<file path="config.mk">
export PLATFORM = ihp-sg13g2
export DESIGN_NAME = uart_tx_frame
export DESIGN_NICKNAME = d
export VERILOG_FILES = /design/src/rtl/uart_pkg.sv /design/src/rtl/uart_baud_tick.sv /design/src/rtl/uart_tx_frame.sv
export SDC_FILE = /design/constraint.sdc
export NUM_CORES = 1
export LEC_CHECK = 0
export BUFFER_PORTS_ARGS = -buffer_cell sg13g2_buf_2
export CAP_MARGIN = 5
export CORE_UTILIZATION = 45
export CTS_CLUSTER_DIAMETER = 100
export DETAILED_ROUTE_END_ITERATION = 16
export PLACE_DENSITY = 0.67
export SYNTH_ARGS = -nofsm -noshare
export SYNTH_HDL_FRONTEND = slang
export SYNTH_SLANG_ARGS = --single-unit
</file>
<file path="constraint.sdc">
create_clock -name clock -period 0.9 [get_ports clock]
set_input_delay 0.09 -clock clock [delete_from_list [all_inputs] [get_ports clock]]
set_output_delay 0.09 -clock clock [all_outputs]
set_load 0.02 [all_outputs]
</file>
<file path="src/rtl/uart_pkg.sv">
// Shared UART types and helpers: FSM state encoding, baud divisor calculation and
// legal parameter ranges. Used by both the TX and RX sides of the serial link.
package uart_pkg;

    typedef enum logic [2:0] {IDLE, START, DATA, PARITY, STOP} uart_tx_state_t;

    localparam int DATA_BITS_MIN = 5;
    localparam int DATA_BITS_MAX = 9;
    localparam int STOP_BITS_MIN = 1;
    localparam int STOP_BITS_MAX = 2;

    // Integer floor of clock cycles per bit.
    function automatic int calc_divisor(input int clk_hz, input int baud);
        return clk_hz / baud;
    endfunction

endpackage

</file>
<file path="src/rtl/uart_baud_tick.sv">
// Bit-time clock enable: counts while enable is high and pulses tick on count DIVISOR-1.
// A synchronous clear realigns the phase to the moment a frame is accepted.
module uart_baud_tick #(
    parameter int DIVISOR = 10
) (
    input  logic clock,
    input  logic reset,
    input  logic enable,
    input  logic clear,
    output logic tick
);
    localparam int CW = (DIVISOR > 1) ? $clog2(DIVISOR) : 1;

    logic [CW-1:0] cnt;

    assign tick = enable && (cnt == CW'(DIVISOR - 1));

    always_ff @(posedge clock) begin
        if (reset || clear)
            cnt <= '0;
        else if (enable)
            cnt <= tick ? '0 : cnt + 1'b1;
    end

endmodule

</file>
<file path="src/rtl/uart_tx_frame.sv">
// Handshaked UART transmitter: start, DATA_BITS LSB first, optional parity, 1-2 stop bits.
// Define UART_TX_PARITY_EN to add a parity bit (even, or odd when PARITY_ODD=1).
module uart_tx_frame
    import uart_pkg::*;
#(
    parameter int DATA_BITS   = 8,
    parameter int STOP_BITS   = 1,
    parameter int BAUDRATE    = 115200,
    parameter int CLOCK_INPUT = 50_000_000,
    parameter int PARITY_ODD  = 0
) (
    input  logic                 clock,
    input  logic                 reset,
    input  logic                 valid,
    input  logic [DATA_BITS-1:0] data,
    output logic                 ready,
    output logic                 sdata,
    output logic                 busy,
    output logic                 done
);
    localparam int DIVISOR = calc_divisor(CLOCK_INPUT, BAUDRATE);
    localparam int IW      = $clog2(DATA_BITS);

    if (DIVISOR < 2 || DATA_BITS < DATA_BITS_MIN || DATA_BITS > DATA_BITS_MAX ||
        STOP_BITS < STOP_BITS_MIN || STOP_BITS > STOP_BITS_MAX ||
        PARITY_ODD < 0 || PARITY_ODD > 1) begin : g_param_err
        $error("uart_tx_frame: illegal parameters (DIVISOR=%0d)", DIVISOR);
    end

    uart_tx_state_t       state;
    logic [DATA_BITS-1:0] shift;
    logic [IW-1:0]        bit_cnt;
    logic                 stop_cnt;
    logic                 tick;
    logic                 accept;
`ifdef UART_TX_PARITY_EN
    logic                 par;
`endif

    assign accept = valid && ready;

    uart_baud_tick #(.DIVISOR(DIVISOR)) u_baud (
        .clock  (clock),
        .reset  (reset),
        .enable (busy),
        .clear  (accept),
        .tick   (tick)
    );

    always_ff @(posedge clock) begin
        if (reset) begin
            state    <= IDLE;
            sdata    <= 1'b1;
            ready    <= 1'b1;
            busy     <= 1'b0;
            done     <= 1'b0;
            shift    <= '0;
            bit_cnt  <= '0;
            stop_cnt <= 1'b0;
`ifdef UART_TX_PARITY_EN
            par      <= 1'b0;
`endif
        end else begin
            done <= 1'b0;
            case (state)
                IDLE: begin
                    if (accept) begin
                        shift <= data;
`ifdef UART_TX_PARITY_EN
                        par   <= ^data ^ 1'(PARITY_ODD);
`endif
                        state <= START;
                        sdata <= 1'b0;
                        ready <= 1'b0;
                        busy  <= 1'b1;
                    end
                end
                START: begin
                    if (tick) begin
                        state   <= DATA;
                        sdata   <= shift[0];
                        bit_cnt <= '0;
                    end
                end
                DATA: begin
                    if (tick) begin
                        if (bit_cnt == IW'(DATA_BITS - 1)) begin
`ifdef UART_TX_PARITY_EN
                            state    <= PARITY;
                            sdata    <= par;
`else
                            state    <= STOP;
                            sdata    <= 1'b1;
`endif
                            stop_cnt <= 1'b0;
                        end else begin
                            // sdata follows the bit that becomes shift[0] after this shift
                            bit_cnt <= bit_cnt + 1'b1;
                            shift   <= shift >> 1;
                            sdata   <= shift[1];
                        end
                    end
                end
`ifdef UART_TX_PARITY_EN
                PARITY: begin
                    if (tick) begin
                        state <= STOP;
                        sdata <= 1'b1;
                    end
                end
`endif
                STOP: begin
                    if (tick) begin
                        if (stop_cnt == 1'(STOP_BITS - 1)) begin
                            state <= IDLE;
                            done  <= 1'b1;
                            ready <= 1'b1;
                            busy  <= 1'b0;
                        end else begin
                            stop_cnt <= 1'b1;
                        end
                    end
                end
                default: begin
                    state <= IDLE;
                    sdata <= 1'b1;
                    ready <= 1'b1;
                    busy  <= 1'b0;
                end
            endcase
        end
    end

endmodule
</file>
Word level (Yosys, flattened, before mapping). Index checks and enable logic that the tools add are counted.

Add/subtract/negate cells: 2. Multipliers: 0. Div/mod/pow operators: 0. Magnitude comparators: 0. Equality and inequality tests: 12. Shifts and indexed selects: 0. Muxes and demuxes: 34. Bitwise operators: 3. Reduce and logical (&&, ||, !) cells: 15.

Operator list (count): two-way mux 3 bit (9); two-way mux 8 bit (3); AND reduction 4 bit (5); one-hot mux 8 bit (2 select lines) (1); two-way mux 1 bit (14); one-hot mux 3 bit (4 select lines) (1); adder 9 x 1 -> 9 bit, second input constant (1); equality test 9 bit, second input constant (1); two-way mux 9 bit (1); inequality test 2 x 1 -> 1 bit, second input constant (4); equality test 3 bit, second input constant (2); inequality test 2 bit, second input constant (3); one-hot mux 1 bit (3 select lines) (2); one-hot mux 3 bit (2 select lines) (1); AND reduction 6 bit (1); nonzero test 2 bit (3); one-hot mux 1 bit (4 select lines) (1); adder 3 x 1 -> 3 bit, second input constant (1); equality test 3 x 1 -> 1 bit, second input constant (1); equality test 3 x 2 -> 1 bit, second input constant (1); logical NOT 3 bit (1); NOT 1 bit (3); OR reduction 3 bit (1); logical AND 1 bit (2); 3 further kinds (3).

Register bits: 28. Bits in latches: 0. Bits in writable memories: 0. ROM bits: 0. Input port bits: 11. Logic and storage cells: 75. Memories kept: 0.

Longest topological paths before layout. Gate-level depths: netlist of run 1.

Depth after elaboration: 4. Mapped depth: 6. Mapped depth without buffers: 4.

By module. A second synthesis of run 1 with hierarchy kept.

Cell total of the unflattened synthesis: 183. Area total of the unflattened synthesis: 2893.9 µm².

Modules (own cells, without submodules): uart_tx_frame (instances 1, cells an instance 132, area each 2030.3 µm², seq. area each 881.8 µm²); uart_baud_tick (instances 1, cells an instance 51, area each 863.7 µm², seq. area each 440.9 µm²).

Least setup slack after synthesis of run 1. Ideal clock, no wire load.

Path type: reg2reg. Start point: reg busy. End point: reg shift[0]. Arrival time: 0.940 ns. Setup slack: -0.173 ns. Stages on the path, launching flop included: 7. Path buffers: 2. Clock period less this slack: 1.073 ns. Path through: dfrbpq_1 and4_1 and4_1 buf_8 and2_1 buf_8 a221oi_1.

Cells in the longest elaborated chain, start to end: 3.

RTL lines: start: declaration (RTL line uart_tx_frame.sv:18) `output logic busy,`; start signal: assignment (RTL line uart_tx_frame.sv:55) `busy <= 1'b0;`; start signal: assignment (RTL line uart_tx_frame.sv:75) `busy <= 1'b1;`; start signal: assignment (RTL line uart_tx_frame.sv:118) `busy <= 1'b0;`; logical AND 1 bit (RTL line uart_baud_tick.sv:16) `assign tick = enable && (cnt == CW'(DIVISOR - 1));`; inequality test 2 x 1 -> 1 bit (no line); AND reduction 4 bit (no line); end signal: assignment (RTL line uart_tx_frame.sv:68) `shift <= data;`; end signal: assignment (RTL line uart_tx_frame.sv:99) `shift <= shift >> 1;`; end: declaration (RTL line uart_tx_frame.sv:31) `logic [DATA_BITS-1:0] shift;`.

No other way between the ends. A chain may end at the register's enable or synchronous reset.

Final worst setup path of run 1.
Start point: reg u_baud.cnt[4]. End point: reg sdata.

Cells in the longest elaborated chain, start to end: 4. Elaborated cells on any way between the ends: 5. Those cells by class: eq/ne: 3; reduce/logical: 2.

RTL lines: start: declaration (RTL line uart_baud_tick.sv:14) `logic [CW-1:0] cnt;`; start signal: assignment (RTL line uart_baud_tick.sv:22) `cnt <= tick ? '0 : cnt + 1'b1;`; equality test 9 bit (*) (RTL line uart_baud_tick.sv:16); logical AND 1 bit (*) (RTL line uart_baud_tick.sv:16); inequality test 2 x 1 -> 1 bit (no line); AND reduction 4 bit (no line) (*); end signal: assignment (RTL line uart_tx_frame.sv:81) `sdata <= shift[0];`; end signal: assignment (RTL line uart_tx_frame.sv:100) `sdata <= shift[1];`; end: declaration (RTL line uart_tx_frame.sv:17) `output logic sdata,`.

Every way passes the cells marked *; elsewhere a longest branch is shown, timed or not.

==> impl_metrics.toml, run 1 <==
[critical_path]
cp_slowest_cell = "dfrbpq_1"
crit_arrival_ns = 1.11
r2r_start = "u_baud.cnt[4]"
critPathCaptureType = "flip-flop"
path_cells = "and4_1, nand4_1, buf_1, a22oi_1, mux2_1"
timing.rr.end = "sdata"
startpoint_type = "flip-flop"
required_ns = 0.99
cp_top_family = "simple AND/OR/NAND/NOR gates"
crit_fanout = 2
cp.buffers_inverters = 1
r2r_slack_ns = -0.11
critical_path_class = "reg2reg"
max_stage_delay_ns = 0.19
r2r_cells = 5

[routing]
avgRoutedWirePerCell_um = 18.7
wl_metal2_um = 2530
vias = 1311
wirelength_um = 4570
postRouteAntennaNets = 0
viasPerCell = 5.37
drt_iter0_markers = 59
route.detailed.drc = 0
metal4_length_um = 113
wl_metal3_um = 1930
drt-pass1-iter-count = 4

[timing]
rsz0062_at_grt = "true"
setup_slack_ns = -0.112
hold_viol = 0
period_needed_ns = 1.01
clock_skew_ns = 0.0105
finalSetupTns_ns = -1.70
slew-limit-headroom_pct = 90.7
clock.fmax_ghz = 0.988
setup_viol = 23
fin_crit_sh_pct = 112
tightest_slew_ns = 0.234
drv_fanout = 0
drv_slew = 0

[logic_synthesis]
ys.flop_type = "dfrbpq_1"
yosysWarnings = 1
synth_seq_area_share_pct = 49.9
syn_inst = 161
syn_area_per_cell_sq_um = 16.5
synth_seq_cells = 27
syn_area_sq_mm = 0.00265
ys_types = 31

[place]
gp_congestion = 0.471
place_area_sq_mm = 0.00316
dp_hpwl_um = 3450
dp_cells = 230
io_buffers = 14
place_ws_ns = -0.148

[cells_and_area]
layoutNonFillerInstCount = 244
final_common_cell = "buf_1"
layout_common_cells = "buf_1, tiehi, dfrbpq_1, buf_2"
utilization_pct = 61.6
drive_gt1_share_pct = 18.9
seqCellArea_sq_mm = 0.00133
fin_area_sq_mm = 0.00337
areaGrowthSynthToFinish_pct = 27.4
fill_cells = 316
nets = 254
multi_input_area_sq_mm = 0.00120
diodes = 0

[power_and_ir_drop]
p_sw_mw = 0.420
comb_power_share_pct = 9.5
peakVddDrop_mv = 5.05
p_seq_share_pct = 69.6
leakagePower_nw = 143
internal_power_mw = 2.02
pwr_density_cell_mw_per_mm2 = 722
pwr-share-clk_pct = 20.8
swShare_pct = 17.2

[clock_tree]
cts_tree = "done"
clock_latency_ns = 0.20
ctsHoldBuffers = 0
clockRootBuffer = "buf_4"
path_clk_slew_ns = 0.06
clock-sinks = 27
clock_path_buffers = 2
cts_buffers = 5
cts-htree-levels = 2

[floorplanning]
core_area_sq_mm = 0.00548
tap_cells = 0
start_util_pct = 48.3
row_count = 19
chipWidth_um = 112
die_y_um = 112
pin_count = 15
die-area_sq_mm = 0.0125

[hold_path]
hp-class = "in2reg"
min_to = "shift[7]"
min_path_cells = 2
worstHoldStart = "reset"

[run_status]
outcome = "complete, but fails checks"
violations = "setup timing"

[grt]
grt_pass1_wl_um = 7700
antenna_found_initial = 0
grt-ovfl-total = 0
grt_pass1_vias = 1391
track_usage_pct = 5.56
grt_start_max_net_pins = 9

[flow_run]
cap_violations = 0
-- worst reg2reg max path, stage delays in order, from the launching register on --
cell and delay, ns:
dfrbpq_1 0.19, and4_1 0.17, nand4_1 0.15, buf_1 0.12
a22oi_1 0.10, mux2_1 0.18
-- layout make-up --
type	count	area share [%]
Sequential cell	27	39.3
Tie cell	27	5.81
Inverter	12	1.94
Multi-Input combinational cell	112	35.6
Timing Repair Buffer	58	14.6
Clock inverter	1	0.161
Clock buffer	7	2.58
-- kinds of logic (layout without fill, tap and decap cells) --
group / after synthesis / count (layout) / share of synthesized area (%)
other cells: 1 / 27 / 0.274
mux: 1 / 1 / 0.685
xor+xnor: 9 / 9 / 4.93
simple gates: 67 / 67 / 23.8
compound gates: 35 / 35 / 14.1
flops: 27 / 27 / 49.9
buf+inv: 21 / 78 / 6.23
-- routing by layer --
metal   up-vias  GRT usage, %  share of wire (%)
Metal1      724             -                  -
Metal5        -             0                  0
Metal3       21          8.59                 42
Metal4        0             0                2.5
Metal2      566          14.4                 55
-- flip-flops by register name, summed over array words and instances (netlist names) --
register	cells
state	3
bit_cnt	3
u_baud.cnt	9
ready	1
busy	1
shift	8
sdata	1
done	1
-- how the worst max path moves through the flow --
stage,startpoint,endpoint,slack [ns],depth (start not counted)
after detailed placement,u_baud.cnt[5],shift[3],-0.15,4
after global placement,u_baud.cnt[5],shift[3],-0.10,4
final,u_baud.cnt[4],sdata,-0.11,5
after CTS,u_baud.cnt[4],shift[3],-0.11,4
after global routing,u_baud.cnt[4],sdata,-0.19,5
after floorplan,busy,shift[0],-0.08,6
-- repair_timing --
item	in CTS	in global routing
pin swaps	15	7
cloned	0	0
gates resized for setup	11	7
setup endpoints to repair	24	24
setup buffers	5	2
-- power groups by stage --
stage / clock, mW / sequential (mW) / combinational [mW]
CTS: 0.525 / 1.70 / 0.226
finish: 0.508 / 1.70 / 0.232
global placement: 0 / 1.72 / 0.215
floorplan: 0 / 1.73 / 0.117
global route: 0.577 / 1.70 / 0.261
detailed placement: 0 / 1.72 / 0.219
-- through the flow --
step | power [mW] | hold slack [ns]
2_1_floorplan | 1.85 | 0.143
3_3_place_gp | 1.93 | 0.268
3_5_place_dp | 1.94 | 0.270
4_1_cts | 2.45 | 0.0462
5_1_grt | 2.54 | 0.0444
6_report | 2.44 | 0.0496
-- cells in the mapped netlist (2+ instances only) --
library cell  instances  share of area [%]
and4_1                5                2.7
and3_1                2               0.96
nand2b_1              5                1.7
or2_1                 3                1.0
nand3_1               5                1.7
xor2_1                6                3.3
nor3_1                3                1.0
nand2_1              11                3.0
nor4_1                3                1.2
inv_1                12                2.5
and2_1                4                1.4
a21oi_1              10                3.4
o21ai_1              13                4.5
dfrbpq_1             27                 50
buf_8                 2                1.8
a22oi_1               2               0.82
xnor2_1               3                1.6
buf_1                 6                1.6
nor2_1               13                3.6
a221oi_1              8                4.4
nor2b_1               3                1.0
nand4_1               6                2.5
(Power assumes the default switching activity.)
==> run 2: changes to the inputs <==
- PLACE_DENSITY: 0.67 -> default
- clock period: 0.9 -> 1.03 ns (I/O delays scaled with it)
==> impl_metrics.toml, run 2 (same netlist as run 1, synthesis figures left out) <==
[timing]
hold_viol = 0
clock.fmax_ghz = 0.950
rsz0062_at_grt = "true"
setup_viol = 3
period_needed_ns = 1.05
drv_fanout = 0
finalSetupTns_ns = -0.0382
setup_slack_ns = -0.0226
fin_crit_sh_pct = 102
clock_skew_ns = 0.00426
tightest_slew_ns = 0.181
slew-limit-headroom_pct = 92.8
hold_ws_ns = 0.0736
drv_slew = 0

[critical_path]
r2r_start = "u_baud.cnt[4]"
crit_fanout = 6
cp_top_family = "simple AND/OR/NAND/NOR gates"
cp.buffers_inverters = 0
critical_path_class = "reg2reg"
path_cells = "and4_1, and4_2, nand4_1, a221oi_1"
r2r_slack_ns = -0.02
startpoint_type = "flip-flop"
cp_slowest_cell = "and4_2"
critPathCaptureType = "flip-flop"
required_ns = 1.08
max_stage_delay_ns = 0.22
crit_arrival_ns = 1.10
timing.rr.end = "bit_cnt[2]"
r2r_cells = 4

[clock_tree]
cts_tree = "done"
cts-htree-levels = 2
clock_latency_ns = 0.20
clockRootBuffer = "buf_4"
cts_buffers = 5
clock-sinks = 27
clock_path_buffers = 2
path_clk_slew_ns = 0.05
ctsHoldBuffers = 0

[routing]
avgRoutedWirePerCell_um = 19.7
drt-pass1-iter-count = 4
viasPerCell = 5.65
postRouteAntennaNets = 0
route.detailed.drc = 0
vias = 1300
drt_iter0_markers = 80
wirelength_um = 4530

[power_and_ir_drop]
p_sw_mw = 0.343
pwr-share-clk_pct = 20.2
power_mw = 2.10
leakagePower_nw = 146
p_seq_share_pct = 71.0
internal_power_mw = 1.75
comb_power_share_pct = 8.8
pwr_density_cell_mw_per_mm2 = 641
swShare_pct = 16.4
peakVddDrop_mv = 7.46

[cells_and_area]
utilization_pct = 59.7
diodes = 0
layout_common_cells = "tiehi, buf_1, dfrbpq_1, buf_2"
top_regs = "u_baud.cnt x9, shift x8"
fill_cells = 331
drive_gt1_share_pct = 17.4
areaGrowthSynthToFinish_pct = 23.5
largest_reg_flops = 9
final_common_cell = "tiehi"
max_flop_register = "u_baud.cnt"
nets = 240

[grt]
grt_pass1_vias = 1355
grt-ovfl-total = 0
grt_start_max_net_pins = 9
grt_pass1_wl_um = 7520
antenna_found_initial = 0
track_usage_pct = 5.37

[floorplanning]
die_y_um = 112
tap_cells = 0
pin_count = 15
start_util_pct = 48.3
die-area_sq_mm = 0.0125
row_count = 19
core_area_sq_mm = 0.00548
chipWidth_um = 112

[hold_path]
worstHoldStart = "reset"
min_to = "shift[7]"
hp-class = "in2reg"
min_path_cells = 2

[place]
io_buffers = 14
place_ws_ns = -0.0228
gp_congestion = 0.489
dp_hpwl_um = 3460

[flow_run]
cap_violations = 0

[run_status]
violations = "setup timing"
outcome = "complete, but fails checks"
==> run 2: worst max-delay path by stage <==
stage | startpoint | to | slack (ns) | cells after the start
finish | u_baud.cnt[4] | bit_cnt[2] | -0.02 | 4
global route | u_baud.cnt[5] | shift[1] | -0.08 | 4
CTS | u_baud.cnt[4] | sdata | 0.001 | 5
detailed placement | u_baud.cnt[5] | shift[4] | -0.02 | 4
global placement | u_baud.cnt[5] | shift[5] | 0.01 | 4
floorplan | busy | shift[0] | 0.02 | 6
==> run 2: worst register-to-register path: cells and delay by family (launching register included) <==
kind / cells / stage delay (ns)
DFF: 1 / 0.19
and+or+nand+nor: 3 / 0.56
AOI/OAI and AO/OA: 1 / 0.15
==> run 2: layout make-up <==
class | count | area (sq um) | share of cell area (%)
Clock buffer | 7 | 87.1 | 2.66
Clock inverter | 1 | 5.44 | 0.166
Inverter | 12 | 65.3 | 2.00
Multi-Input combinational cell | 112 | 1180 | 36.2
Sequential cell | 27 | 1330 | 40.7
Tie cell | 27 | 196 | 5.99
Timing Repair Buffer | 44 | 403 | 12.3
==> run 2: timing repair <==
action / 4_1_cts / 5_1_grt
pin swaps: 3 / 10
resized for setup: 2 / 12
endpoints found under the setup margin: 10 / 23
setup buffers: 2 / 3
==> run 2: routing by layer <==
metal	GRT usage, %	routed length (um)
Metal2	13.3	2370
Metal3	8.70	2020
Metal4	0	131
Metal5	0	0
==> run 2: per-stage QoR <==
step / instance area (sq um) / cells
2_1_floorplan: 2840 / 187
3_3_place_gp: 3070 / 217
3_5_place_dp: 3070 / 217
4_1_cts: 3180 / 227
5_1_grt: 3270 / 230
6_report: 3270 / 230
==> run 2: power groups by stage <==
stage	sequential [mW]	combinational, mW	clock (mW)
after floorplan	1.51	0.103	0
after global placement	1.51	0.176	0
after detailed placement	1.51	0.180	0
after CTS	1.49	0.181	0.438
after global routing	1.49	0.210	0.475
final	1.49	0.185	0.423
==> run 3: changes to the inputs <==
- CORE_UTILIZATION: 45 -> 38
==> impl_metrics.toml, run 3 (same netlist as run 1, synthesis figures left out) <==
[timing]
slew-limit-headroom_pct = 89.7
hold_viol = 0
clock.fmax_ghz = 0.976
tightest_slew_ns = 0.258
rsz0062_at_grt = "true"
clock_skew_ns = 0.00809
setup_viol = 0
period_needed_ns = 1.02
drv_fanout = 0
setup_slack_ns = 0.00564
fin_crit_sh_pct = 99.5
drv_slew = 0

[clock_tree]
clock_path_buffers = 2
clock-sinks = 27
cts-htree-levels = 2
cts_buffers = 5
path_clk_slew_ns = 0.05
clock_latency_ns = 0.20
cts_tree = "done"
clockRootBuffer = "buf_4"

[flow_run]
cap_violations = 0

[floorplanning]
chipWidth_um = 118
core_area_sq_mm = 0.00659
row_count = 21
start_util_pct = 40.2
die_y_um = 118
pin_count = 15
tap_cells = 0
die-area_sq_mm = 0.0140

[hold_path]
min_path_cells = 2
hp-class = "in2reg"

[critical_path]
crit_fanout = 5
crit_arrival_ns = 1.09
r2r_cells = 5
required_ns = 1.10
cp_slowest_cell = "and4_2"
path_cells = "and4_1, and4_2, buf_2, nand4_1, a21oi_1"
max_stage_delay_ns = 0.22
critPathCaptureType = "flip-flop"
critical_path_class = "reg2reg"
startpoint_type = "flip-flop"

[cells_and_area]
drive_gt1_share_pct = 15.6
largest_reg_flops = 9
areaGrowthSynthToFinish_pct = 22.1
diodes = 0
layout_common_cells = "buf_1, tiehi, dfrbpq_1, buf_2"
top_regs = "u_baud.cnt x9, shift x8"
max_flop_register = "u_baud.cnt"
final_common_cell = "buf_1"
layoutNonFillerInstCount = 231
nets = 241

[place]
io_buffers = 14
place_ws_ns = 0.000339
dp_hpwl_um = 3370
gp_congestion = 0.478
dp_cells = 218

[grt]
antenna_found_initial = 0
track_usage_pct = 4.63
grt_start_max_net_pins = 9
grt_pass1_wl_um = 7290
grt-ovfl-total = 0
grt_pass1_vias = 1322

[power_and_ir_drop]
leakagePower_nw = 222
pwr_density_cell_mw_per_mm2 = 648
peakVddDrop_mv = 5.25

[routing]
wl_metal3_um = 2110
route.detailed.drc = 0
wirelength_um = 4410
wl_metal2_um = 2200
vias = 1273
postRouteAntennaNets = 0
drt_iter0_markers = 95
avgRoutedWirePerCell_um = 19.1
drt-pass1-iter-count = 4
metal4_length_um = 98
viasPerCell = 5.51

[run_status]
outcome = "complete, no violations"
==> run 3: repair_timing <==
action / CTS / global route
pin swaps: 1 / 5
cloned: 0 / 0
hold buffers: 0 / 0
setup buffers: 0 / 5
endpoints found under the setup margin: 6 / 17
resized for setup: 2 / 8
==> run 3: path summary, 6_finish.rpt <==
| path | slack (ns) | endpoint | from |
|---|---|---|---|
| setup / recovery | 0.006 | state[2] | u_baud.cnt[5] |
| hold / removal | 0.08 | shift[7] | reset |
| setup reg to reg | 0.006 | state[2] | u_baud.cnt[5] |
| hold reg to reg | 0.30 | shift[1] | shift[2] |
==> run 3: worst max-delay path, delay by kind of cell, from the launching register on <==
kind	cells	cell delay [ns]
AO/OA/AOI/OAI	1	0.08
buffers and inverters	1	0.12
AND/OR/NAND/NOR	3	0.51
flip-flops	1	0.18
==> run 3: cell type report <==
cell class,count,area [sq um]
Fill cell,399,3360
Sequential cell,27,1330
Multi-Input combinational cell,112,1180
Timing Repair Buffer,45,372
Tie cell,27,196
Clock buffer,7,87.1
Inverter,12,65.3
Clock inverter,1,5.44
==> run 3: where the power goes <==
part           internal (mW)  switching, mW
logic                 0.0760          0.109
registers               1.47         0.0148
clock network          0.204          0.219
==> run 3: layer usage <==
layer	vias to the layer above	global-route usage [%]	part of all wire [%]
Metal1	701	-	-
Metal5	-	0	0
Metal2	551	10.7	50
Metal4	0	0	2.2
Metal3	21	8.09	48
==> run 3: metrics by stage <==
| stage | setup TNS [ns] | utilization [%] | hold slack [ns] | area, sq um | total power, mW |
|---|---|---|---|---|---|
| floorplan | 0 | - | 0.156 | 2840 | 1.62 |
| global route | -0.389 | 49.1 | 0.0710 | 3230 | 2.18 |
| finish | 0 | 49.1 | 0.0795 | 3230 | 2.09 |
| global placement | -0.00482 | 46.5 | 0.288 | 3070 | 1.68 |
| CTS | 0 | 48.0 | 0.0681 | 3160 | 2.11 |
| detailed placement | 0 | 46.5 | 0.283 | 3070 | 1.68 |
